Note: the PDK is modified. The flow below ran on ASAP7 with modified .lib files, in which the cells' delays, pin capacitances and power were randomly rescaled. The results are therefore not those of the original ASAP7. The other PDK files (.lef, .gds, wire RC) are unchanged.

`config.mk`:
```
export PLATFORM = asap7
export DESIGN_NAME = bin2bcd_seq_flat
export DESIGN_NICKNAME = d
export VERILOG_FILES = /design/src/rtl/bin2bcd_if.sv /design/src/rtl/bin2bcd_seq.sv /design/src/flat_wrapper.sv
export SDC_FILE = /design/constraint.sdc
export NUM_CORES = 1
export LEC_CHECK = 0
export ABC_AREA = 1
export BUFFER_PORTS_ARGS = -buffer_cell BUFx2_ASAP7_75t_R
export CAP_MARGIN = 20
export CORE_MARGIN = 0.5
export CORE_UTILIZATION = 40
export CORNER = TC
export CTS_CLUSTER_SIZE = 28
export DETAILED_ROUTE_END_ITERATION = 8
export GPL_ROUTABILITY_DRIVEN = 0
export PLACE_DENSITY = 0.56
export SETUP_SLACK_MARGIN = 30.0
export SKIP_CTS_REPAIR_TIMING = 1
export SLEW_MARGIN = 20
export SYNTH_ARGS = -nofsm -noshare
export SYNTH_HDL_FRONTEND = slang
export SYNTH_SLANG_ARGS = --single-unit
export TC_NLDM_LIB_FILES = /design/modified/asap7sc7p5t_AO_RVT_TT_nldm_211120.lib /design/modified/asap7sc7p5t_INVBUF_RVT_TT_nldm_220122.lib /design/modified/asap7sc7p5t_OA_RVT_TT_nldm_211120.lib /design/modified/asap7sc7p5t_SIMPLE_RVT_TT_nldm_211120.lib /design/modified/asap7sc7p5t_SEQ_RVT_TT_nldm_220123.lib
```
`constraint.sdc`:
```
# times in ps, capacitances in fF
create_clock -name clk -period 660 [get_ports clk]
set_input_delay 198 -clock clk [delete_from_list [all_inputs] [get_ports clk]]
set_output_delay 198 -clock clk [all_outputs]
set_load 3 [all_outputs]
```
`src/rtl/bin2bcd_if.sv`:
```
// Handshake and result bundle between a binary-value producer and the
// bin2bcd_seq converter that feeds the two-digit display.
interface bin2bcd_if #(
  parameter int unsigned DATA_W = 7
);
  logic              start;
  logic [DATA_W-1:0] bin_in;
  logic              busy;
  logic              done;
  logic [3:0]        digit_tens;
  logic [3:0]        digit_ones;
  logic              ovf;

  modport master (
    output start, bin_in,
    input  busy, done, digit_tens, digit_ones, ovf
  );

  modport slave (
    input  start, bin_in,
    output busy, done, digit_tens, digit_ones, ovf
  );
endinterface

```
`src/rtl/bin2bcd_seq.sv`:
```
// Sequential double-dabble converter: one bit per clock, saturating to 99
// with an overflow flag, holding the last result for the display stage.
module bin2bcd_seq #(
  parameter int unsigned DATA_W = 7
) (
  input  logic      clk,
  input  logic      nRST,
  bin2bcd_if.slave  bus
);

  localparam int unsigned CNT_W  = $clog2(DATA_W + 1);
  localparam int unsigned SCR_W  = 12;

  localparam logic [1:0] IDLE   = 2'd0;
  localparam logic [1:0] SHIFT  = 2'd1;
  localparam logic [1:0] UPDATE = 2'd2;

  logic [1:0]        state_q, state_d;
  logic [DATA_W-1:0] bin_q,   bin_d;
  logic [SCR_W-1:0]  scr_q,   scr_d;
  logic [CNT_W-1:0]  cnt_q,   cnt_d;
  logic              busy_q,  busy_d;
  logic              done_q,  done_d;
  logic [3:0]        tens_q,  tens_d;
  logic [3:0]        ones_q,  ones_d;
  logic              ovf_q,   ovf_d;
  logic [SCR_W-1:0]  adj_c;

  function automatic logic [3:0] add3(input logic [3:0] n);
    return (n >= 4'd5) ? (n + 4'd3) : n;
  endfunction

  // State and datapath registers
  always_ff @(posedge clk or negedge nRST) begin
    if (!nRST) begin
      state_q <= IDLE;
      bin_q   <= '0;
      scr_q   <= '0;
      cnt_q   <= '0;
      busy_q  <= 1'b0;
      done_q  <= 1'b0;
      tens_q  <= 4'd0;
      ones_q  <= 4'd0;
      ovf_q   <= 1'b0;
    end else begin
      state_q <= state_d;
      bin_q   <= bin_d;
      scr_q   <= scr_d;
      cnt_q   <= cnt_d;
      busy_q  <= busy_d;
      done_q  <= done_d;
      tens_q  <= tens_d;
      ones_q  <= ones_d;
      ovf_q   <= ovf_d;
    end
  end

  // Next-state and datapath logic
  always_comb begin
    state_d = state_q;
    bin_d   = bin_q;
    scr_d   = scr_q;
    cnt_d   = cnt_q;
    busy_d  = busy_q;
    done_d  = 1'b0;
    tens_d  = tens_q;
    ones_d  = ones_q;
    ovf_d   = ovf_q;
    adj_c   = {add3(scr_q[11:8]), add3(scr_q[7:4]), add3(scr_q[3:0])};

    case (state_q)
      IDLE: begin
        if (bus.start) begin
          bin_d   = bus.bin_in;
          scr_d   = '0;
          cnt_d   = CNT_W'(DATA_W);
          busy_d  = 1'b1;
          state_d = SHIFT;
        end
      end
      SHIFT: begin
        // Nibbles are corrected independently before the shift; no inter-nibble carry.
        {scr_d, bin_d} = {adj_c, bin_q} << 1;
        cnt_d = cnt_q - CNT_W'(1);
        if (cnt_d == '0) begin
          state_d = UPDATE;
        end
      end
      UPDATE: begin
        if (scr_q[11:8] != 4'd0) begin
          tens_d = 4'd9;
          ones_d = 4'd9;
          ovf_d  = 1'b1;
        end else begin
          tens_d = scr_q[7:4];
          ones_d = scr_q[3:0];
          ovf_d  = 1'b0;
        end
        done_d  = 1'b1;
        busy_d  = 1'b0;
        state_d = IDLE;
      end
      default: begin
        state_d = IDLE;
        busy_d  = 1'b0;
      end
    endcase
  end

  assign bus.busy       = busy_q;
  assign bus.done       = done_q;
  assign bus.digit_tens = tens_q;
  assign bus.digit_ones = ones_q;
  assign bus.ovf        = ovf_q;

endmodule

```
`src/flat_wrapper.sv`:
```
// flat-port wrapper written by rule: the top's interface ports become plain ports
module bin2bcd_seq_flat 
#(
  parameter int unsigned DATA_W = 7
)
  (clk, nRST, bus_start, bus_bin_in, bus_busy, bus_done, bus_digit_tens, bus_digit_ones, bus_ovf);
  bin2bcd_if #(.DATA_W(DATA_W)) bus_i ();
  input  logic clk;
  input  logic nRST;
  input wire logic [$bits(bus_i.start)-1:0] bus_start;
  input wire logic [$bits(bus_i.bin_in)-1:0] bus_bin_in;
  output wire logic [$bits(bus_i.busy)-1:0] bus_busy;
  output wire logic [$bits(bus_i.done)-1:0] bus_done;
  output wire logic [$bits(bus_i.digit_tens)-1:0] bus_digit_tens;
  output wire logic [$bits(bus_i.digit_ones)-1:0] bus_digit_ones;
  output wire logic [$bits(bus_i.ovf)-1:0] bus_ovf;
  assign bus_i.start = bus_start;
  assign bus_i.bin_in = bus_bin_in;
  assign bus_busy = bus_i.busy;
  assign bus_done = bus_i.done;
  assign bus_digit_tens = bus_i.digit_tens;
  assign bus_digit_ones = bus_i.digit_ones;
  assign bus_ovf = bus_i.ovf;
  bin2bcd_seq #(.DATA_W(DATA_W)) u_core (.clk(clk), .nRST(nRST), .bus(bus_i));
endmodule
```
`asap7_excerpts/config.mk`:
```
# From asap7/config.mk (excerpt)
# A value set with ?= is a default, which the design's own settings replace.
export DONT_USE_CELLS          = *x1p*_ASAP7* *xp*_ASAP7*
export DONT_USE_CELLS          += SDF* ICG*
export PLACE_DENSITY ?= 0.60
export MIN_ROUTING_LAYER       ?= M2
export MIN_CLK_ROUTING_LAYER   ?= M4
export MAX_ROUTING_LAYER       ?= M7
```
`asap7_excerpts/tech.lef`:
```
# From asap7/lef/asap7_tech_1x_201209.lef (excerpt)
LAYER M1
  TYPE ROUTING ;
  DIRECTION VERTICAL ;
  PITCH 0.036 ;
  WIDTH 0.018 ;
END M1
LAYER M2
  TYPE ROUTING ;
  DIRECTION HORIZONTAL ;
  WIDTH 0.018 ;
  PITCH 0.045 0.036 ;
END M2
LAYER M3
  TYPE ROUTING ;
  DIRECTION VERTICAL ;
  PITCH 0.036 ;
  WIDTH 0.018 ;
END M3
LAYER M4
  TYPE ROUTING ;
  DIRECTION HORIZONTAL ;
  PITCH 0.048 ;
  WIDTH 0.024 ;
END M4
LAYER M5
  TYPE ROUTING ;
  DIRECTION VERTICAL ;
  PITCH 0.048 ;
  WIDTH 0.024 ;
END M5
LAYER M6
  TYPE ROUTING ;
  DIRECTION HORIZONTAL ;
  PITCH 0.064 ;
  WIDTH 0.032 ;
END M6
LAYER M7
  TYPE ROUTING ;
  DIRECTION VERTICAL ;
  PITCH 0.064 ;
  WIDTH 0.032 ;
  TYPE ROUTING ;
  DIRECTION VERTICAL ;
END M7
# From asap7/lef/asap7sc7p5t_28_R_1x_220121a.lef (excerpt)
SITE asap7sc7p5t
  CLASS CORE ;
  SIZE 0.054 BY 0.270 ;
END asap7sc7p5t
```
`asap7_excerpts/setRC.tcl`:
```
# From asap7/setRC.tcl (excerpt)
# Resistance in kohm and capacitance in fF, per um of wire. Final timing uses extracted values instead.
set_layer_rc -layer M2 -resistance 4.62311E-02 -capacitance 1.84542E-01
set_layer_rc -layer M3 -resistance 3.63251E-02 -capacitance 1.53955E-01
set_layer_rc -layer M4 -resistance 2.03083E-02 -capacitance 1.89434E-01
set_layer_rc -layer M5 -resistance 1.93005E-02 -capacitance 1.71593E-01
set_layer_rc -layer M6 -resistance 1.18619E-02 -capacitance 1.76146E-01
set_layer_rc -layer M7 -resistance 1.25311E-02 -capacitance 1.47030E-01
set_wire_rc -signal -resistance 3.23151E-02 -capacitance 1.73323E-01
set_wire_rc -clock -resistance 5.13971E-02 -capacitance 1.44549E-01
```
`asap7_excerpts/modified/cells.lib`:
```
/* modified .lib: these are not the original PDK's values */
/* Excerpt of the modified library that the flow read. Cells: for some kinds of gate, the type with
   the most instances after synthesis (run 1). Some cells of the worst setup path after synthesis
   (run 1) are included. Some of that path's arcs have their delay table, with only the index points
   near the path's slews and loads. Of an arc's conditions, only those that set its delay on the
   path are kept. Further tables are examples, with their first few index points only. All files
   have the units and conditions of the first. Everything else is left out. */
/* /design/modified/asap7sc7p5t_AO_RVT_TT_nldm_211120.lib (modified) */
library (asap7sc7p5t_AO_RVT_TT_nldm_211120) {
  delay_model : table_lookup;
  capacitive_load_unit (1,ff);
  leakage_power_unit : "1pW";
  time_unit : "1ps";
  voltage_unit : "1V";
  nom_voltage : 0.7;
  lu_table_template (delay_template_7x7_x1) {
    variable_1 : input_net_transition;
    variable_2 : total_output_net_capacitance;
  }
  cell (AO21x1_ASAP7_75t_R) {
    area : 0.08748;
    leakage_power () {
      value : 194.133;
    }
    pin (Y) {
      direction : output;
      function : "(A1 * A2) + (B)";
      timing () {
        related_pin : "A1";
        timing_sense : positive_unate;
        timing_type : combinational;
        cell_rise (delay_template_7x7_x1) {
          index_1 ("5, 10");
          index_2 ("0.72, 1.44, 2.88");
          values ( \
            "27.9353, 33.4183, 43.3814", \
            "29.7915, 35.2718, 45.2259" \
          );
        }
      }
    }
    pin (A1) {
      direction : input;
      capacitance : 0.778435;
      rise_capacitance : 0.778435;
      fall_capacitance : 0.766471;
    }
    pin (A2) {
      direction : input;
      capacitance : 0.798028;
      rise_capacitance : 0.798028;
      fall_capacitance : 0.797454;
    }
    pin (B) {
      direction : input;
      capacitance : 0.799032;
      rise_capacitance : 0.790314;
      fall_capacitance : 0.799032;
    }
  }
}
/* /design/modified/asap7sc7p5t_INVBUF_RVT_TT_nldm_220122.lib (modified) */
library (asap7sc7p5t_INVBUF_RVT_TT_nldm_211120) {
  lu_table_template (delay_template_7x7_x1) {
    variable_1 : input_net_transition;
    variable_2 : total_output_net_capacitance;
  }
  cell (BUFx6f_ASAP7_75t_R) {
    area : 0.1458;
    leakage_power () {
      value : 532.054;
    }
    pin (Y) {
      direction : output;
      function : "A";
      timing () {
        related_pin : "A";
        timing_sense : positive_unate;
        timing_type : combinational;
        cell_rise (delay_template_7x7_x1) {
          index_1 ("20, 40, 80");
          index_2 ("11.52, 23.04");
          values ( \
            "27.9555, 36.3714", \
            "33.3669, 41.8248", \
            "40.7742, 49.243" \
          );
        }
      }
    }
    pin (A) {
      direction : input;
      capacitance : 1.40736;
      rise_capacitance : 1.40598;
      fall_capacitance : 1.40736;
    }
  }
  cell (INVx1_ASAP7_75t_R) {
    area : 0.04374;
    leakage_power () {
      value : 81.8541;
    }
    pin (Y) {
      direction : output;
      function : "!A";
    }
    pin (A) {
      direction : input;
      capacitance : 0.886497;
      rise_capacitance : 0.886497;
      fall_capacitance : 0.886095;
    }
  }
  cell (INVx5_ASAP7_75t_R) {
    area : 0.10206;
    pin (Y) {
      direction : output;
      function : "!A";
      timing () {
        related_pin : "A";
        timing_sense : negative_unate;
        timing_type : combinational;
        cell_rise (delay_template_7x7_x1) {
          index_1 ("80, 160");
          index_2 ("5.76, 11.52");
          values ( \
            "31.9905, 44.2016", \
            "43.2808, 60.2216" \
          );
        }
      }
    }
    pin (A) {
      direction : input;
      capacitance : 4.15771;
      rise_capacitance : 4.15694;
      fall_capacitance : 4.15771;
    }
  }
}
/* /design/modified/asap7sc7p5t_OA_RVT_TT_nldm_211120.lib (modified) */
library (asap7sc7p5t_OA_RVT_TT_nldm_211120) {
  lu_table_template (delay_template_7x7_x1) {
    variable_1 : input_net_transition;
    variable_2 : total_output_net_capacitance;
  }
  power_lut_template (power_template_7x7_x1) {
    variable_1 : input_transition_time;
    variable_2 : total_output_net_capacitance;
  }
  cell (OAI21x1_ASAP7_75t_R) {
    area : 0.11664;
    leakage_power () {
      value : 105.064;
    }
    pin (Y) {
      direction : output;
      function : "(!A1 * !A2) + (!B)";
      timing () {
        related_pin : "B";
        timing_sense : negative_unate;
        timing_type : combinational;
        when : "(!A1 * A2)";
        cell_fall (delay_template_7x7_x1) {
          index_1 ("10, 20, 40");
          index_2 ("0.72, 1.44, 2.88");
          values ( \
            "10.1099, 12.239, 16.5849", \
            "12.7905, 15.4565, 19.9542", \
            "16.4579, 20.0268, 25.8144" \
          );
        }
      }
      internal_power () {
        related_pin : "B";
        when : "(!A1 * A2)";
        rise_power (power_template_7x7_x1) {
          index_1 ("5, 10");
          index_2 ("0.72, 1.44");
          values ( \
            "0.384218, 0.388345", \
            "0.373027, 0.3805" \
          );
        }
      }
    }
    pin (A1) {
      direction : input;
      capacitance : 1.50174;
      rise_capacitance : 1.50174;
      fall_capacitance : 1.48102;
    }
    pin (A2) {
      direction : input;
      capacitance : 1.28587;
      rise_capacitance : 1.28587;
      fall_capacitance : 1.28577;
    }
    pin (B) {
      direction : input;
      capacitance : 1.68843;
      rise_capacitance : 1.68554;
      fall_capacitance : 1.68843;
    }
  }
  cell (OAI22x1_ASAP7_75t_R) {
    area : 0.1458;
    pin (Y) {
      direction : output;
      function : "(!A1 * !A2) + (!B1 * !B2)";
      timing () {
        related_pin : "B2";
        timing_sense : negative_unate;
        timing_type : combinational;
        when : "(A1 * A2 * !B1)";
        cell_rise (delay_template_7x7_x1) {
          index_1 ("20, 40, 80");
          index_2 ("0.72, 1.44");
          values ( \
            "17.4175, 20.4091", \
            "22.6692, 26.5064", \
            "29.9267, 34.9413" \
          );
        }
      }
    }
    pin (A1) {
      direction : input;
      capacitance : 1.44486;
      rise_capacitance : 1.4232;
      fall_capacitance : 1.44486;
    }
    pin (A2) {
      direction : input;
      capacitance : 1.63107;
      rise_capacitance : 1.63107;
      fall_capacitance : 1.62849;
    }
    pin (B1) {
      direction : input;
      capacitance : 1.32131;
      rise_capacitance : 1.31904;
      fall_capacitance : 1.32131;
    }
    pin (B2) {
      direction : input;
      capacitance : 1.51442;
      rise_capacitance : 1.51442;
      fall_capacitance : 1.49351;
    }
  }
}
/* /design/modified/asap7sc7p5t_SIMPLE_RVT_TT_nldm_211120.lib (modified) */
library (asap7sc7p5t_SIMPLE_RVT_TT_nldm_211120) {
  lu_table_template (delay_template_7x7_x1) {
    variable_1 : input_net_transition;
    variable_2 : total_output_net_capacitance;
  }
  power_lut_template (power_template_7x7_x1) {
    variable_1 : input_transition_time;
    variable_2 : total_output_net_capacitance;
  }
  cell (AND2x2_ASAP7_75t_R) {
    area : 0.08748;
    leakage_power () {
      value : 149.786;
    }
    pin (Y) {
      direction : output;
      function : "(A * B)";
      timing () {
        related_pin : "A";
        timing_sense : positive_unate;
        timing_type : combinational;
        cell_rise (delay_template_7x7_x1) {
          index_1 ("5, 10, 20");
          index_2 ("1.44, 2.88");
          values ( \
            "21.5838, 25.5638", \
            "22.9292, 26.8972", \
            "25.4934, 29.4546" \
          );
        }
      }
    }
    pin (A) {
      direction : input;
      capacitance : 0.579991;
      rise_capacitance : 0.579991;
      fall_capacitance : 0.564124;
    }
    pin (B) {
      direction : input;
      capacitance : 0.631586;
      rise_capacitance : 0.63123;
      fall_capacitance : 0.631586;
    }
  }
  cell (NAND2x1_ASAP7_75t_R) {
    area : 0.08748;
    leakage_power () {
      value : 74.8131;
    }
    pin (Y) {
      direction : output;
      function : "(!A) + (!B)";
      internal_power () {
        related_pin : "B";
        rise_power (power_template_7x7_x1) {
          index_1 ("5, 10");
          index_2 ("0.72, 1.44, 2.88");
          values ( \
            "0.195834, 0.203624, 0.209934", \
            "0.18813, 0.194233, 0.201293" \
          );
        }
      }
    }
    pin (A) {
      direction : input;
      capacitance : 1.22783;
      rise_capacitance : 1.22783;
      fall_capacitance : 1.18292;
    }
    pin (B) {
      direction : input;
      capacitance : 1.22801;
      rise_capacitance : 1.22617;
      fall_capacitance : 1.22801;
    }
  }
  cell (NAND2x2_ASAP7_75t_R) {
    area : 0.1458;
    pin (Y) {
      direction : output;
      function : "(!A) + (!B)";
      timing () {
        related_pin : "B";
        timing_sense : negative_unate;
        timing_type : combinational;
        cell_fall (delay_template_7x7_x1) {
          index_1 ("40, 80");
          index_2 ("2.88, 5.76, 11.52");
          values ( \
            "23.8928, 32.6732, 46.0988", \
            "30.1885, 42.1831, 60.6521" \
          );
        }
      }
    }
    pin (A) {
      direction : input;
      capacitance : 2.38334;
      rise_capacitance : 2.38334;
      fall_capacitance : 2.29095;
    }
    pin (B) {
      direction : input;
      capacitance : 2.529;
      rise_capacitance : 2.52729;
      fall_capacitance : 2.529;
    }
  }
  cell (NOR2x1_ASAP7_75t_R) {
    area : 0.08748;
    leakage_power () {
      value : 107.502;
    }
    pin (Y) {
      direction : output;
      function : "(!A * !B)";
      timing () {
        related_pin : "A";
        timing_sense : negative_unate;
        timing_type : combinational;
        cell_rise (delay_template_7x7_x1) {
          index_1 ("5, 10");
          index_2 ("0.72, 1.44, 2.88");
          values ( \
            "10.5406, 13.727, 20.0043", \
            "12.2483, 15.4599, 21.7698" \
          );
        }
      }
    }
    pin (A) {
      direction : input;
      capacitance : 1.43194;
      rise_capacitance : 1.37815;
      fall_capacitance : 1.43194;
    }
    pin (B) {
      direction : input;
      capacitance : 1.45457;
      rise_capacitance : 1.45457;
      fall_capacitance : 1.45104;
    }
  }
  cell (OR3x1_ASAP7_75t_R) {
    area : 0.08748;
    leakage_power () {
      value : 112.617;
    }
    pin (Y) {
      direction : output;
      function : "(A) + (B) + (C)";
      timing () {
        related_pin : "A";
        timing_sense : positive_unate;
        timing_type : combinational;
        cell_rise (delay_template_7x7_x1) {
          index_1 ("5, 10");
          index_2 ("0.72, 1.44");
          values ( \
            "14.3691, 17.6742", \
            "16.1788, 19.4777" \
          );
        }
      }
    }
    pin (A) {
      direction : input;
      capacitance : 0.792622;
      rise_capacitance : 0.792622;
      fall_capacitance : 0.789812;
    }
    pin (B) {
      direction : input;
      capacitance : 0.741103;
      rise_capacitance : 0.725936;
      fall_capacitance : 0.741103;
    }
    pin (C) {
      direction : input;
      capacitance : 0.741486;
      rise_capacitance : 0.724904;
      fall_capacitance : 0.741486;
    }
  }
  cell (TIEHIx1_ASAP7_75t_R) {
    area : 0.04374;
    leakage_power () {
      value : 0.89437;
    }
    pin (H) {
      direction : output;
      function : "1";
    }
  }
}
/* /design/modified/asap7sc7p5t_SEQ_RVT_TT_nldm_220123.lib (modified) */
library (asap7sc7p5t_SEQ_RVT_TT_nldm_220123) {
  lu_table_template (delay_template_7x7) {
    variable_1 : input_net_transition;
    variable_2 : total_output_net_capacitance;
  }
  power_lut_template (passive_power_template_7x1) {
    variable_1 : input_transition_time;
  }
  cell (DFFASRHQNx1_ASAP7_75t_R) {
    area : 0.37908;
    leakage_power () {
      value : 328.953;
    }
    pin (QN) {
      direction : output;
      function : "IQN";
      timing () {
        related_pin : "CLK";
        timing_sense : non_unate;
        timing_type : rising_edge;
        cell_fall (delay_template_7x7) {
          index_1 ("5, 10");
          index_2 ("2.88, 5.76, 11.52, 23.04");
          values ( \
            "128.383, 154.033, 195.317, 269.381", \
            "131.686, 157.335, 198.629, 272.685" \
          );
        }
      }
    }
    pin (CLK) {
      direction : input;
      capacitance : 0.486044;
      rise_capacitance : 0.486044;
      fall_capacitance : 0.484151;
      internal_power () {
        when : "(!D * !RESETN * !SETN * !QN)";
        rise_power (passive_power_template_7x1) {
          index_1 ("5, 10, 20");
          values ( \
            "0.267014, 0.264108, 0.259228" \
          );
        }
      }
    }
    pin (D) {
      direction : input;
      capacitance : 0.589763;
      rise_capacitance : 0.589763;
      fall_capacitance : 0.586693;
    }
    pin (RESETN) {
      direction : input;
      capacitance : 0.776779;
      rise_capacitance : 0.776779;
      fall_capacitance : 0.77419;
    }
    pin (SETN) {
      direction : input;
      capacitance : 1.13342;
      rise_capacitance : 1.1311;
      fall_capacitance : 1.13342;
    }
    ff (IQN,IQNN) {
      clear : "!SETN";
      clocked_on : "CLK";
      next_state : "!D";
      preset : "!RESETN";
    }
  }
}
```
# results with the modified .lib
### Use of the excerpt's cells after synthesis (run 1)

Cells by type
* OAI21x1: number 37, area 4.316 um2
* DFFASRHQNx1: number 35, area 13.268 um2
* INVx1: number 28, area 1.225 um2
* NAND2x1: number 18, area 1.575 um2
* AND2x2: number 17, area 1.487 um2
* NOR2x1: number 9, area 0.787 um2
* OAI22x1: number 8, area 1.166 um2
* OR3x1: number 5, area 0.437 um2
* BUFx6f: number 3, area 0.437 um2
* NAND2x2: number 3, area 0.437 um2
* INVx5: number 1, area 0.102 um2
* AO21x1: number 1, area 0.087 um2
* TIEHIx1: number 1, area 0.044 um2
* types not in the excerpt (8): number 32, area 3.383 um2
* total: number 198, area 28.752 um2

### Worst setup path after synthesis (run 1), arc by arc

Ideal clock, no wire load.

* path kind: register -> register
* clock arrival at the launching flip-flop: 0.0 ps

Arc by arc
* DFFASRHQNx1: arc CLK -> QN, transitions rise -> fall, slew at the input 0.0 ps, load capacitance 6.99 fF, arc delay 159.5 ps, output arrival 159.5 ps
* INVx5: arc A -> Y, transitions fall -> rise, slew at the input 122.3 ps, load capacitance 7.81 fF, arc delay 43.2 ps, output arrival 202.7 ps
* NAND2x2: arc B -> Y, transitions rise -> fall, slew at the input 51.5 ps, load capacitance 4.15 fF, arc delay 30.0 ps, output arrival 232.7 ps
* INVx1: arc A -> Y, transitions fall -> rise, slew at the input 35.9 ps, load capacitance 2.18 fF, arc delay 29.8 ps, output arrival 262.5 ps
* BUFx6f: arc A -> Y, transitions rise -> rise, slew at the input 35.5 ps, load capacitance 16.86 fF, arc delay 36.1 ps, output arrival 298.6 ps
* OAI21x1: arc B -> Y, transitions rise -> fall, slew at the input 31.2 ps, load capacitance 1.49 fF, arc delay 18.2 ps, output arrival 316.8 ps
* OAI22x1: arc B2 -> Y, transitions fall -> rise, slew at the input 28.8 ps, load capacitance 0.59 fF, arc delay 19.1 ps, output arrival 335.9 ps

* data arrival time: 335.9 ps
* required time: 610.3 ps
* slack: 274.4 ps

# results with the modified .lib
==> results.env, run 1 <==
PLACEABLECOREAREA_UM2=70.5
MAX_CAP_VIOL_COUNT=0
FIRST_GLOBAL_VIAS=1637
STATUS='finished clean'
DR_TOTAL_VIAS=1761
FINAL-SETUP-VIOL-COUNT=0
TOP_USAGE_LAYER='M2'
LAYOUT_COMMON_CELLS='37 x OAI21x1_ASAP7_75t_R, 35 x DFFASRHQNx1_ASAP7_75t_R, 35 x TIEHIx1_ASAP7_75t_R'
CLOCK_TREE.ROOT_CELL='BUFx2_ASAP7_75t_R'
CTS_TREE='done'
DETAIL_ROUTE.FIRST_PASS.ITERATIONS=3
CRITICAL_PATH_ARRIVAL_PS=515
HOLD_PATH_CLASS='reg -> reg'
CTS_BUFFERS=5
DR_DRC_COUNT=0
PLACE.DETAILED.INSTANCES=307
DIE_W_UM=9.48
MULTI_INPUT_AREA_UM2=12.6
CLKSLEWWORSTSETUPHOLDPATHS_PS=41
CLKSINKCOUNT=35
TOTAL_POWER_uW=401
POSTSYNTHAREAPERCELL_UM2=0.145
CP.REQUIRED_PS=687
ROW_COUNT=31
MAX_FREQ_GHz=2.05
SLEW_HEADROOM=0.432
LAYOUT_WORST_PATH_CYCLE_SHARE=0.740
ANTENNA-DIODE-COUNT=0
NUMBER_OF_NON_FILLER_INSTANCES_IN_THE_COMPLETED_LAYOUT=315
ANT_NETS=0
FIN_SETUP_TNS_PS=0
NUMBER_OF_ENDPOINTS_WITH_NEGATIVE_HOLD_SLACK_IN_THE_FINAL_REPORT=0
FRACTION_OF_SYNTHESIZED_CELL_AREA_TAKEN_BY_THE_TOP_AREA_CELL_TYPE=0.461
MAPPEDNETLISTAREA_UM2=28.8
USE_M2=0.163
TIMING.CRITICAL_PATH.FANOUT_MAX=15
DETAILEDROUTE.FIRSTITERATIONVIOLATIONS=30
CRITICAL_PATH.TOP_DELAY_FAMILY='flip-flops'
GLOBALROUTE.TOTALOVERFLOW=0
CTS.PATH.MAX_BUFFERS=2
GRTUSAGETOTAL=0.0678
MAXIMUM_NUMBER_OF_PINS_ON_ONE_NET_BEFORE_GLOBAL_ROUTE_REPAIR=36
FINAL_MAX_SLEW_VIOL_COUNT=0
SYNTH_WARNINGS=1
CELLLEAKAGEPOWER_uW=0.0227
AREA_LEADER_NETLIST='DFFASRHQNx1_ASAP7_75t_R'
YS_SEQ_ELEMENTS=35
BUFFER_PORTS.INSERTED=20
POSTLAYOUTCELLAREA_UM2=33.1
CP_SLOWEST_CELL='DFFASRHQNx1_ASAP7_75t_R'
PLACE_AREA_UM2=32.4
FINALWIRELENGTH_UM=437
AREA_GROWTH_PCT=15.2
GRT_FIRST_PASS_WIRELENGTH_UM=751
DP.FINAL_HPWL_UM=316
AVGROUTEDWIREPERCELL_UM=1.39
MOST_COMMON_CELL_AFTER_LAYOUT_FILL_AND_TAPS_ASIDE='OAI21x1_ASAP7_75t_R'
TOP_CELLS_BY_AREA_SYNTH='DFFASRHQNx1_ASAP7_75t_R 46%, OAI21x1_ASAP7_75t_R 15%, OA21x2_ASAP7_75t_R 5.7%'
IOPINCOUNT=21
LATEST_CLOCK_ARRIVAL_WITHIN_THE_WORST_SKEW_PAIR_PS=59
FILLERINSTANCES=392
P_PER_AREA_nW_PER_UM2=12100
DIEHEIGHT_UM=9.48
CRITICAL_PATH.ENDPOINT_TYPE='flip-flop'
CRITICAL_PATH.MAX_STAGE_DELAY_PS=199
SYN-INSTANCE-COUNT=198
HTREE_LEVELS=2
SETUP.WORST_PATH.START_CLASS='flip-flop'
VDD.IR_DROP.WORST_mV=2.30
LAYOUT-DRIVE-GT1-SHARE=0.289
SYNTH.LIB_CELLS_USED.DISTINCT=21
GLOBAL_ROUTE.USAGE.M3=0.129
FINAL-SEQ-AREA_UM2=13.3
CRITICAL_PATH_CELL_BY_CELL='NAND2x2 -> INVx1 -> BUFx3 -> OA21x2 -> OAI21x1'
INITIAL_UTILIZATION=0.408
TIMING_WORST_SLEW_PIN_VALUE_PS=182
CP.BUFFERS_INVERTERS=2
POST_DRT_VIA_CELL_RATIO=5.59
SYNTH-SEQ-AREA-SHARE=0.461
PATH_CLASS='reg -> reg'
DIE_AREA_UM2=89.8
RSZ0062_AT_GRT='no'
GLOBAL_ROUTE.USAGE.M4=0.0176
FINAL.SETUP_SKEW_PS=6.11
PERIOD_NEEDED_PS=489
FIN_NETS=262
## stage by stage
stage	setup slack (ps)	hold slack [ps]	utilization
floorplan	274	104	-
global placement	181	108	0.459
detailed placement	176	108	0.459
CTS	169	103	0.470
global route	152	107	0.470
finish	171	102	0.470
## state kept, by name (all words and copies together) (netlist names)
register               flops
u_core.bus.digit_ones      4
u_core.scr_q              12
u_core.cnt_q               3
u_core.bus.ovf             1
u_core.state_q             2
u_core.bus.done            1
u_core.bin_q               7
u_core.bus.busy            1
u_core.bus.digit_tens      4
## layout make-up
cell class                      count  share of cell area
Tie cell                           35              0.0462
Tap cell                           62              0.0546
Sequential cell                    35               0.401
Timing Repair Buffer               22              0.0493
Multi-Input combinational cell    122               0.381
Clock buffer                        6              0.0172
Inverter                           31              0.0462
Clock inverter                      2             0.00440
## cells in the mapped netlist
cell                     number
TIEHIx1_ASAP7_75t_R           1
AND2x2_ASAP7_75t_R           17
AO21x1_ASAP7_75t_R            1
INVx2_ASAP7_75t_R             1
NOR2x1_ASAP7_75t_R            9
DFFASRHQNx1_ASAP7_75t_R      35
OA21x2_ASAP7_75t_R           16
INVx1_ASAP7_75t_R            28
NAND2x2_ASAP7_75t_R           3
BUFx3_ASAP7_75t_R             2
OAI22x1_ASAP7_75t_R           8
BUFx12f_ASAP7_75t_R           2
OR3x1_ASAP7_75t_R             5
INVx5_ASAP7_75t_R             1
OR2x2_ASAP7_75t_R             4
BUFx6f_ASAP7_75t_R            3
BUFx2_ASAP7_75t_R             2
INVx8_ASAP7_75t_R             1
OAI21x1_ASAP7_75t_R          37
NAND2x1_ASAP7_75t_R          18
AND3x1_ASAP7_75t_R            4
## final timing paths
| kind | startpoint | endpoint | slack (ps) | depth (start not counted) |
|---|---|---|---|---|
| max in group asynchronous | nRST | u_core.scr_q[9]$_DFFE_PN0P_ | 486 | 1 |
| min in group asynchronous | nRST | u_core.bus.digit_ones[3]$_DFFE_PN0P_ | 122 | 1 |
| worst min-delay path | u_core.bus.digit_tens[3]$_DFFE_PN0P_ | u_core.bus.digit_tens[3]$_DFFE_PN0P_ | 102 | 1 |
| worst max-delay path | u_core.state_q[1]$_DFFE_PN0P_ | u_core.cnt_q[2]$_DFFE_PN0P_ | 171 | 5 |
| worst min register to register | u_core.bus.digit_tens[3]$_DFFE_PN0P_ | u_core.bus.digit_tens[3]$_DFFE_PN0P_ | 102 | 1 |
| worst max register to register | u_core.state_q[1]$_DFFE_PN0P_ | u_core.cnt_q[2]$_DFFE_PN0P_ | 171 | 5 |
## kinds of logic after synthesis
family / Yosys count / share of synthesized area
buffers and inverters: 40 / 0.0979
flip-flops: 35 / 0.461
AND/OR/NAND/NOR: 60 / 0.189
AO/OA/AOI/OAI: 62 / 0.251
other: 1 / 0.00152
## worst register-to-register path, stage by stage, from the launching register on
cell	delay, ps
DFFASRHQNx1_ASAP7_75t_R	199
NAND2x2_ASAP7_75t_R	132
INVx1_ASAP7_75t_R	30
BUFx3_ASAP7_75t_R	49
OA21x2_ASAP7_75t_R	34
OAI21x1_ASAP7_75t_R	12
## power by group
| group | switching (uW) | total (uW) | internal [uW] |
|---|---|---|---|
| sequential | 42.3 | 144 | 101 |
| clock | 24.6 | 42.2 | 17.6 |
| combinational | 122 | 215 | 93.1 |
## routing by layer
metal,up-vias,routed length [um]
M4,10,29
M7,-,0
M1,704,-
M3,60,210
M6,0,0
M5,0,8
M2,987,189
Note: power is estimated with default switching activity, not from simulation.
==> inputs of run 2 (changes only) <==
==> constraint.sdc (replaced) <==
# times in ps, capacitances in fF
create_clock -name clk -period 465 [get_ports clk]
set_input_delay 139.5 -clock clk [delete_from_list [all_inputs] [get_ports clk]]
set_output_delay 139.5 -clock clk [all_outputs]
set_load 3 [all_outputs]
# results with the modified .lib
==> run 2 against run 1 <==
  * Clock power increased by 2%
  * Die area unchanged
  * Combinational power increased by 51%
  * Global-route usage about the same
  * Non-clock buffer count increased by 8
  * Flip-flop and latch count unchanged
  * Critical endpoint is now bus_digit_tens[1]
  * Sequential share of layout area decreased by 0.51 points
  * Hold slack got worse by 34 ps
  * Total power increased by 40%
  * Register-to-register slack got worse by 86 ps
  * First-iteration DRC count decreased by 47%
==> results.env, run 2 (same netlist as run 1, synthesis figures left out) <==
FIN_SETUP_TNS_PS=0
ORIGIN_OF_THE_WORST_SETUP_PATH='u_core.bus.digit_tens[1]$_DFFE_PN0P_'
IOPINCOUNT=21
PLACEABLECOREAREA_UM2=70.5
MAX_FREQ_GHz=2.54
LARGESTREGISTERS='u_core.scr_q x12, u_core.bin_q x7'
M4_LENGTH_UM=26
CTS.PATH.MAX_BUFFERS=2
CLKSINKCOUNT=35
GRT_FIRST_PASS_WIRELENGTH_UM=770
TOTAL_POWER_uW=562
INITIAL_UTILIZATION=0.408
MOST_COMMON_CELL_AFTER_LAYOUT_FILL_AND_TAPS_ASIDE='OAI21x1_ASAP7_75t_R'
DP_WORST_SETUP_SLACK_PS=95.1
DIEHEIGHT_UM=9.48
FINALWIRELENGTH_UM=429
DETAIL_ROUTE.FIRST_PASS.ITERATIONS=2
BUFFER_PORTS.INSERTED=20
PERIOD_NEEDED_PS=394
R2R_SETUP_SLACK_PS=85
LATEST_CLOCK_ARRIVAL_WITHIN_THE_WORST_SKEW_PAIR_PS=55
WORST_R2R_PATH_DEPTH=6
M3WIRELENGTH_UM=208
GLOBALROUTE.TOTALOVERFLOW=0
TIMING.CRITICAL_PATH.FANOUT_MAX=2
PATH_CLASS='reg -> out'
SETUP.WORST_PATH.START_CLASS='flip-flop'
P_PER_AREA_nW_PER_UM2=16700
POST_DRT_VIA_CELL_RATIO=5.46
MAXIMUM_NUMBER_OF_PINS_ON_ONE_NET_BEFORE_GLOBAL_ROUTE_REPAIR=36
CELLINTERNALPOWER_uW=299
NUMBER_OF_FLIP_FLOPS_IN_THE_LARGEST_REGISTER=12
CELLLEAKAGEPOWER_uW=0.0236
VDD.IR_DROP.WORST_mV=2.66
WORSTREG2REGSTART='u_core.state_q[0]$_DFFE_PN0P_'
TIMING_WORST_SLEW_PIN_VALUE_PS=171
LAYOUT-DRIVE-GT1-SHARE=0.305
CLOCK_TREE.ROOT_CELL='BUFx2_ASAP7_75t_R'
CP.REQUIRED_PS=326
AVGROUTEDWIREPERCELL_UM=1.34
DR_TOTAL_VIAS=1752
WORSTREG2REGEND='u_core.bin_q[2]$_DFFE_PN0P_'
CRITICAL_PATH.ENDPOINT_TYPE='output pin'
PLACE_AREA_UM2=33.1
SWITCHINGPOWER_uW=263
LAYOUT_COMMON_CELLS='37 x OAI21x1_ASAP7_75t_R, 35 x DFFASRHQNx1_ASAP7_75t_R, 35 x TIEHIx1_ASAP7_75t_R'
CRITICAL_PATH_ARRIVAL_PS=255
DP.FINAL_HPWL_UM=321
CTS_TREE='done'
MAX_FLOP_REGISTER='u_core.scr_q'
FINAL.SETUP_SKEW_PS=4.85
NUMBER_OF_ENDPOINTS_WITH_NEGATIVE_HOLD_SLACK_IN_THE_FINAL_REPORT=0
SWITCHING_PORTION_OF_TOTAL_POWER=0.468
DR_DRC_COUNT=0
ANT_NETS=0
RSZ0062_AT_GRT='no'
CLOCKPOWERSHARE=0.077
MAX_CAP_VIOL_COUNT=0
FINAL_MAX_SLEW_VIOL_COUNT=0
HOLD_PATH_CLASS='in -> async'
SLEW_HEADROOM=0.466
LAYOUT_WORST_PATH_CYCLE_SHARE=0.847
POSTLAYOUTCELLAREA_UM2=33.5
LAYOUT_SETUP_WS_PS=71.0
SEQ_POWER_SHARE=0.344
HOLDWS_PS=68.4
FINAL-SETUP-VIOL-COUNT=0
ANTENNA-DIODE-COUNT=0
CLKSLEWWORSTSETUPHOLDPATHS_PS=33
HTREE_LEVELS=2
STATUS='finished clean'
DIE_AREA_UM2=89.8
DIE_W_UM=9.48
ROW_COUNT=31
COMBINATIONAL_FRACTION_OF_DESIGN_POWER=0.579
DETAILEDROUTE.FIRSTITERATIONVIOLATIONS=16
FIN_NETS=270
FIRST_GLOBAL_VIAS=1718
GRTUSAGETOTAL=0.0679
AREA_GROWTH_PCT=16.6
ROUTE.LAYER.M2.WL_UM=186
CTS_BUFFERS=5
==> run 2: how the worst max path moves through the flow <==
stage                                  end  slack (ps)
6_report                 bus_digit_tens[1]          71
5_1_grt                  bus_digit_tens[3]          60
4_1_cts                           bus_busy          69
3_5_place_dp   u_core.bin_q[3]$_DFFE_PN0P_          95
3_3_place_gp   u_core.bin_q[3]$_DFFE_PN0P_          98
2_1_floorplan  u_core.scr_q[3]$_DFFE_PN0P_          79
==> run 2: power groups by stage <==
stage | combinational [uW] | sequential (uW) | clock, uW
floorplan | 300 | 193 | 0
global placement | 327 | 197 | 0
finish | 325 | 193 | 43.2
CTS | 328 | 194 | 44.4
global route | 342 | 197 | 46.7
detailed placement | 327 | 197 | 0
==> run 2: worst max-delay path, cell delays in order (launching register included) <==
cell                     delay (ps)
DFFASRHQNx1_ASAP7_75t_R         144
INVx1_ASAP7_75t_R                25
BUFx2_ASAP7_75t_R                30
==> run 2: cell type report <==
| cell class | instances | area, um2 |
|---|---|---|
| fill | 379 | 37.0 |
| sequential | 35 | 13.3 |
| multi-input combinational | 122 | 12.6 |
| timing repair buffer | 30 | 2.33 |
| tap | 62 | 1.81 |
| inverter | 31 | 1.53 |
| tie | 35 | 1.53 |
| clock buffer | 6 | 0.437 |
==> run 2: metal layers <==
layer / global-route usage / share of wire / vias to the layer above
M7: 0 / 0 / -
M6: 0 / 0 / 0
M5: 0.0193 / 0.019 / 0
M4: 0.0204 / 0.061 / 9
M3: 0.134 / 0.48 / 54
M2: 0.158 / 0.43 / 971
M1: - / - / 718
==> run 2: through the flow <==
stage,utilization,std cells
after floorplan,-,232
after global placement,0.469,315
after detailed placement,0.469,315
after CTS,0.476,321
after global routing,0.476,321
final,0.476,321
==> inputs of run 3 (changes only) <==
--- a/config.mk
+++ b/config.mk
@@ -5,7 +5,7 @@
 export SDC_FILE = /design/constraint.sdc
 export NUM_CORES = 1
 export LEC_CHECK = 0
-export ABC_AREA = 1
+export ABC_AREA = 0
 export BUFFER_PORTS_ARGS = -buffer_cell BUFx2_ASAP7_75t_R
 export CAP_MARGIN = 20
 export CORE_MARGIN = 0.5
@@ -14,7 +14,7 @@
 export CTS_CLUSTER_SIZE = 28
 export DETAILED_ROUTE_END_ITERATION = 8
 export GPL_ROUTABILITY_DRIVEN = 0
-export PLACE_DENSITY = 0.56
+export PLACE_DENSITY = 0.59
 export SETUP_SLACK_MARGIN = 30.0
 export SKIP_CTS_REPAIR_TIMING = 1
 export SLEW_MARGIN = 20
==> constraint.sdc (replaced) <==
# times in ps, capacitances in fF
create_clock -name clk -period 320 [get_ports clk]
set_input_delay 96 -clock clk [delete_from_list [all_inputs] [get_ports clk]]
set_output_delay 96 -clock clk [all_outputs]
set_load 3 [all_outputs]
# results with the modified .lib
==> run 3 against run 2 <==
  * The flow now finishes with violations (setup timing)
  * Wire length is 9.1% higher
  * Highest routed layer unchanged
  * Clock power is 99% higher
  * First-iteration DRC count is 130% higher
  * Critical path depth is 4 higher
  * Hold slack got worse by 49 ps
  * Setup slack got worse by 93 ps
  * Largest power group unchanged
  * Sequential power grew 21%
==> results.env, run 3 <==
STATUS='finished with violations'
VIOLATIONS='setup timing'
CTS.PATH.MAX_BUFFERS=2
SWITCHINGPOWER_uW=327
FINAL_UTIL=0.570
NUMBER_OF_FLIP_FLOPS_IN_THE_LARGEST_REGISTER=12
LATEST_CLOCK_ARRIVAL_WITHIN_THE_WORST_SKEW_PAIR_PS=58
HTREE_LEVELS=2
PERIOD_NEEDED_PS=342
POST_SYNTH_MOST_FREQUENT_CELLS='35 x DFFASRHQNx1_ASAP7_75t_R, 33 x INVx1_ASAP7_75t_R, 13 x AO21x1_ASAP7_75t_R, 8 x BUFx2_ASAP7_75t_R'
DR_TOTAL_VIAS=1915
CELLLEAKAGEPOWER_uW=0.0340
FINAL.SETUP_SKEW_PS=5.41
DR_DRC_COUNT=0
GRT_FIRST_PASS_WIRELENGTH_UM=783
NUMBER_OF_NON_FILLER_INSTANCES_IN_THE_COMPLETED_LAYOUT=331
LAYOUT_WORST_PATH_CYCLE_SHARE=1.07
ROW_COUNT=29
LARGESTREGISTERS='u_core.scr_q x12, u_core.bin_q x7'
PLACEABLECOREAREA_UM2=62.6
PATH_CLASS='reg -> reg'
SYNTH_FLOP_CELL='DFFASRHQNx1_ASAP7_75t_R'
POSTSYNTHAREAPERCELL_UM2=0.152
INITIAL_UTILIZATION=0.413
SYNTH.LIB_CELLS_USED.DISTINCT=28
PLACE_AREA_UM2=33.4
FIRST_GLOBAL_VIAS=1780
FINALWIRELENGTH_UM=468
FIN_NETS=282
POST_DRT_VIA_CELL_RATIO=5.79
CLOCK_TREE.ROOT_CELL='BUFx2_ASAP7_75t_R'
DIE_W_UM=9.04
MAX_FREQ_GHz=2.92
PLACE.DETAILED.INSTANCES=311
CRITICAL_PATH.ENDPOINT_TYPE='flip-flop'
LAYOUT-DRIVE-GT1-SHARE=0.392
MAX_CAP_VIOL_COUNT=0
P_PER_AREA_nW_PER_UM2=23100
CTS_TREE='done'
MAXIMUM_NUMBER_OF_PINS_ON_ONE_NET_BEFORE_GLOBAL_ROUTE_REPAIR=36
ANTENNA-DIODE-COUNT=0
ANT_NETS=0
HOLD_PATH_CLASS='in -> async'
POSTLAYOUTCELLAREA_UM2=35.6
CRITICAL_PATH_ARRIVAL_PS=367
MAPPEDNETLISTAREA_UM2=25.8
LAYOUT_COMMON_CELLS='53 x BUFx3_ASAP7_75t_R, 35 x DFFASRHQNx1_ASAP7_75t_R, 35 x TIEHIx1_ASAP7_75t_R'
BUFFER_PORTS.INSERTED=20
RSZ0062_AT_GRT='yes'
COMBINATIONAL_FRACTION_OF_DESIGN_POWER=0.613
CLKSLEWWORSTSETUPHOLDPATHS_PS=38
FINAL_MAX_SLEW_VIOL_COUNT=0
FILLERINSTANCES=360
VDD.IR_DROP.WORST_mV=4.19
YS_SEQ_ELEMENTS=35
DETAILEDROUTE.FIRSTITERATIONVIOLATIONS=36
SWITCHING_PORTION_OF_TOTAL_POWER=0.397
CTS_BUFFERS=5
DP_WORST_SETUP_SLACK_PS=-33.3
TIMING.CRITICAL_PATH.FANOUT_MAX=7
CLKSINKCOUNT=35
AREA_LEADER_NETLIST='DFFASRHQNx1_ASAP7_75t_R'
SEQ_POWER_SHARE=0.283
DIEHEIGHT_UM=9.04
MOST_COMMON_CELL_AFTER_LAYOUT_FILL_AND_TAPS_ASIDE='BUFx3_ASAP7_75t_R'
CELLINTERNALPOWER_uW=497
GRTUSAGETOTAL=0.0782
DP.FINAL_HPWL_UM=342
FINAL-SETUP-VIOL-COUNT=39
IOPINCOUNT=21
TOP_CELLS_BY_AREA_SYNTH='DFFASRHQNx1_ASAP7_75t_R 51%, INVx1_ASAP7_75t_R 5.6%, AO21x1_ASAP7_75t_R 4.4%'
SYNTH.MOST_COMMON_CELL='DFFASRHQNx1_ASAP7_75t_R'
DETAIL_ROUTE.FIRST_PASS.ITERATIONS=2
AREA_GROWTH_PCT=38.0
FINAL-SEQ-AREA_UM2=13.3
CLOCKPOWERSHARE=0.104
MAX_FLOP_REGISTER='u_core.scr_q'
SLEW_HEADROOM=0.449
ASYNC_FLOP_SHARE=1.00
NUMBER_OF_ENDPOINTS_WITH_NEGATIVE_HOLD_SLACK_IN_THE_FINAL_REPORT=0
CP.REQUIRED_PS=344
FRACTION_OF_SYNTHESIZED_CELL_AREA_TAKEN_BY_THE_TOP_AREA_CELL_TYPE=0.514
SYN-INSTANCE-COUNT=170
MULTI_INPUT_AREA_UM2=10.2
DIE_AREA_UM2=81.6
GLOBALROUTE.TOTALOVERFLOW=0
TIMING_WORST_SLEW_PIN_VALUE_PS=176
SYNTH_WARNINGS=1
SYNTH-SEQ-AREA-SHARE=0.514
AVGROUTEDWIREPERCELL_UM=1.41
LAYOUT_SETUP_WS_PS=-22.2
SETUP.WORST_PATH.START_CLASS='flip-flop'
-- run 3: cell types whose count changed in the layout (fill, tap and decap cells not counted), moves of 5 or more --
cell	delta
NOR2x1_ASAP7_75t_R	-7
AOI22x1_ASAP7_75t_R	+6
AOI21x1_ASAP7_75t_R	+7
OAI21x1_ASAP7_75t_R	-34
BUFx3_ASAP7_75t_R	+43
BUFx6f_ASAP7_75t_R	+8
AO21x1_ASAP7_75t_R	+12
AND2x2_ASAP7_75t_R	-15
OA21x2_ASAP7_75t_R	-11
AO32x1_ASAP7_75t_R	+5
NAND2x1_ASAP7_75t_R	-12
OA211x2_ASAP7_75t_R	+7
BUFx2_ASAP7_75t_R	-10
-- run 3: path summary, 6_finish.rpt --
check	to	startpoint	slack (ps)	cells after the start
setup / recovery	u_core.bin_q[1]$_DFFE_PN0P_	u_core.state_q[0]$_DFFE_PN0P_	-22	6
max in group asynchronous	u_core.scr_q[2]$_DFFE_PN0P_	nRST	245	1
hold / removal	u_core.bin_q[1]$_DFFE_PN0P_	nRST	19	1
hold reg to reg	u_core.scr_q[0]$_DFFE_PN0P_	u_core.bin_q[6]$_DFFE_PN0P_	111	1
min in group clk	u_core.bin_q[0]$_DFFE_PN0P_	bus_bin_in[0]	53	2
setup reg to reg	u_core.bin_q[1]$_DFFE_PN0P_	u_core.state_q[0]$_DFFE_PN0P_	-22	6
-- run 3: cell families after synthesis --
family | Yosys count | synth area share
AOI/OAI and AO/OA | 58 | 0.264
xor gates and xnor gates | 2 | 0.0124
buffers and inverters | 45 | 0.0942
DFF | 35 | 0.514
other | 1 | 0.00169
and+or+nand+nor | 29 | 0.114
-- run 3: through the flow --
stage	total power [uW]	setup TNS, ps	hold WS, ps
global route	854	-912	23.3
global placement	695	-298	99.8
floorplan	562	-1482	55.6
finish	825	-539	19.0
CTS	780	-733	25.2
detailed placement	697	-357	99.8
-- run 3: cell type report --
type                    count  share of cell area
clock buffers               8              0.0200
inverters                  35              0.0466
multi-input cells          89               0.286
flip-flops and latches     35               0.372
well taps                  58              0.0474
tie cells                  35              0.0429
repair buffers             71               0.184
-- run 3: power by group through the flow --
stage | combinational (uW) | clock (uW) | sequential [uW]
6_report | 506 | 85.9 | 233
5_1_grt | 526 | 90.3 | 237
4_1_cts | 457 | 86.6 | 237
3_5_place_dp | 456 | 0 | 241
3_3_place_gp | 455 | 0 | 241
2_1_floorplan | 311 | 0 | 251
-- run 3: worst max-delay path: stages, from the launching register on --
cell and delay [ps]:
DFFASRHQNx1_ASAP7_75t_R 127, BUFx3_ASAP7_75t_R 38, INVx4_ASAP7_75t_R 17, BUFx6f_ASAP7_75t_R 22, OA21x2_ASAP7_75t_R 34, OA211x2_ASAP7_75t_R 47, AOI21x1_ASAP7_75t_R 22
-- run 3: metal layers --
metal | GRT usage | routed length, um | up-vias
M1 | - | - | 750
M2 | 0.179 | 192 | 1087
M3 | 0.161 | 244 | 63
M4 | 0.0188 | 22 | 15
M5 | 0.0223 | 8 | 0
M6 | 0 | 0 | 0
M7 | 0 | 0 | -
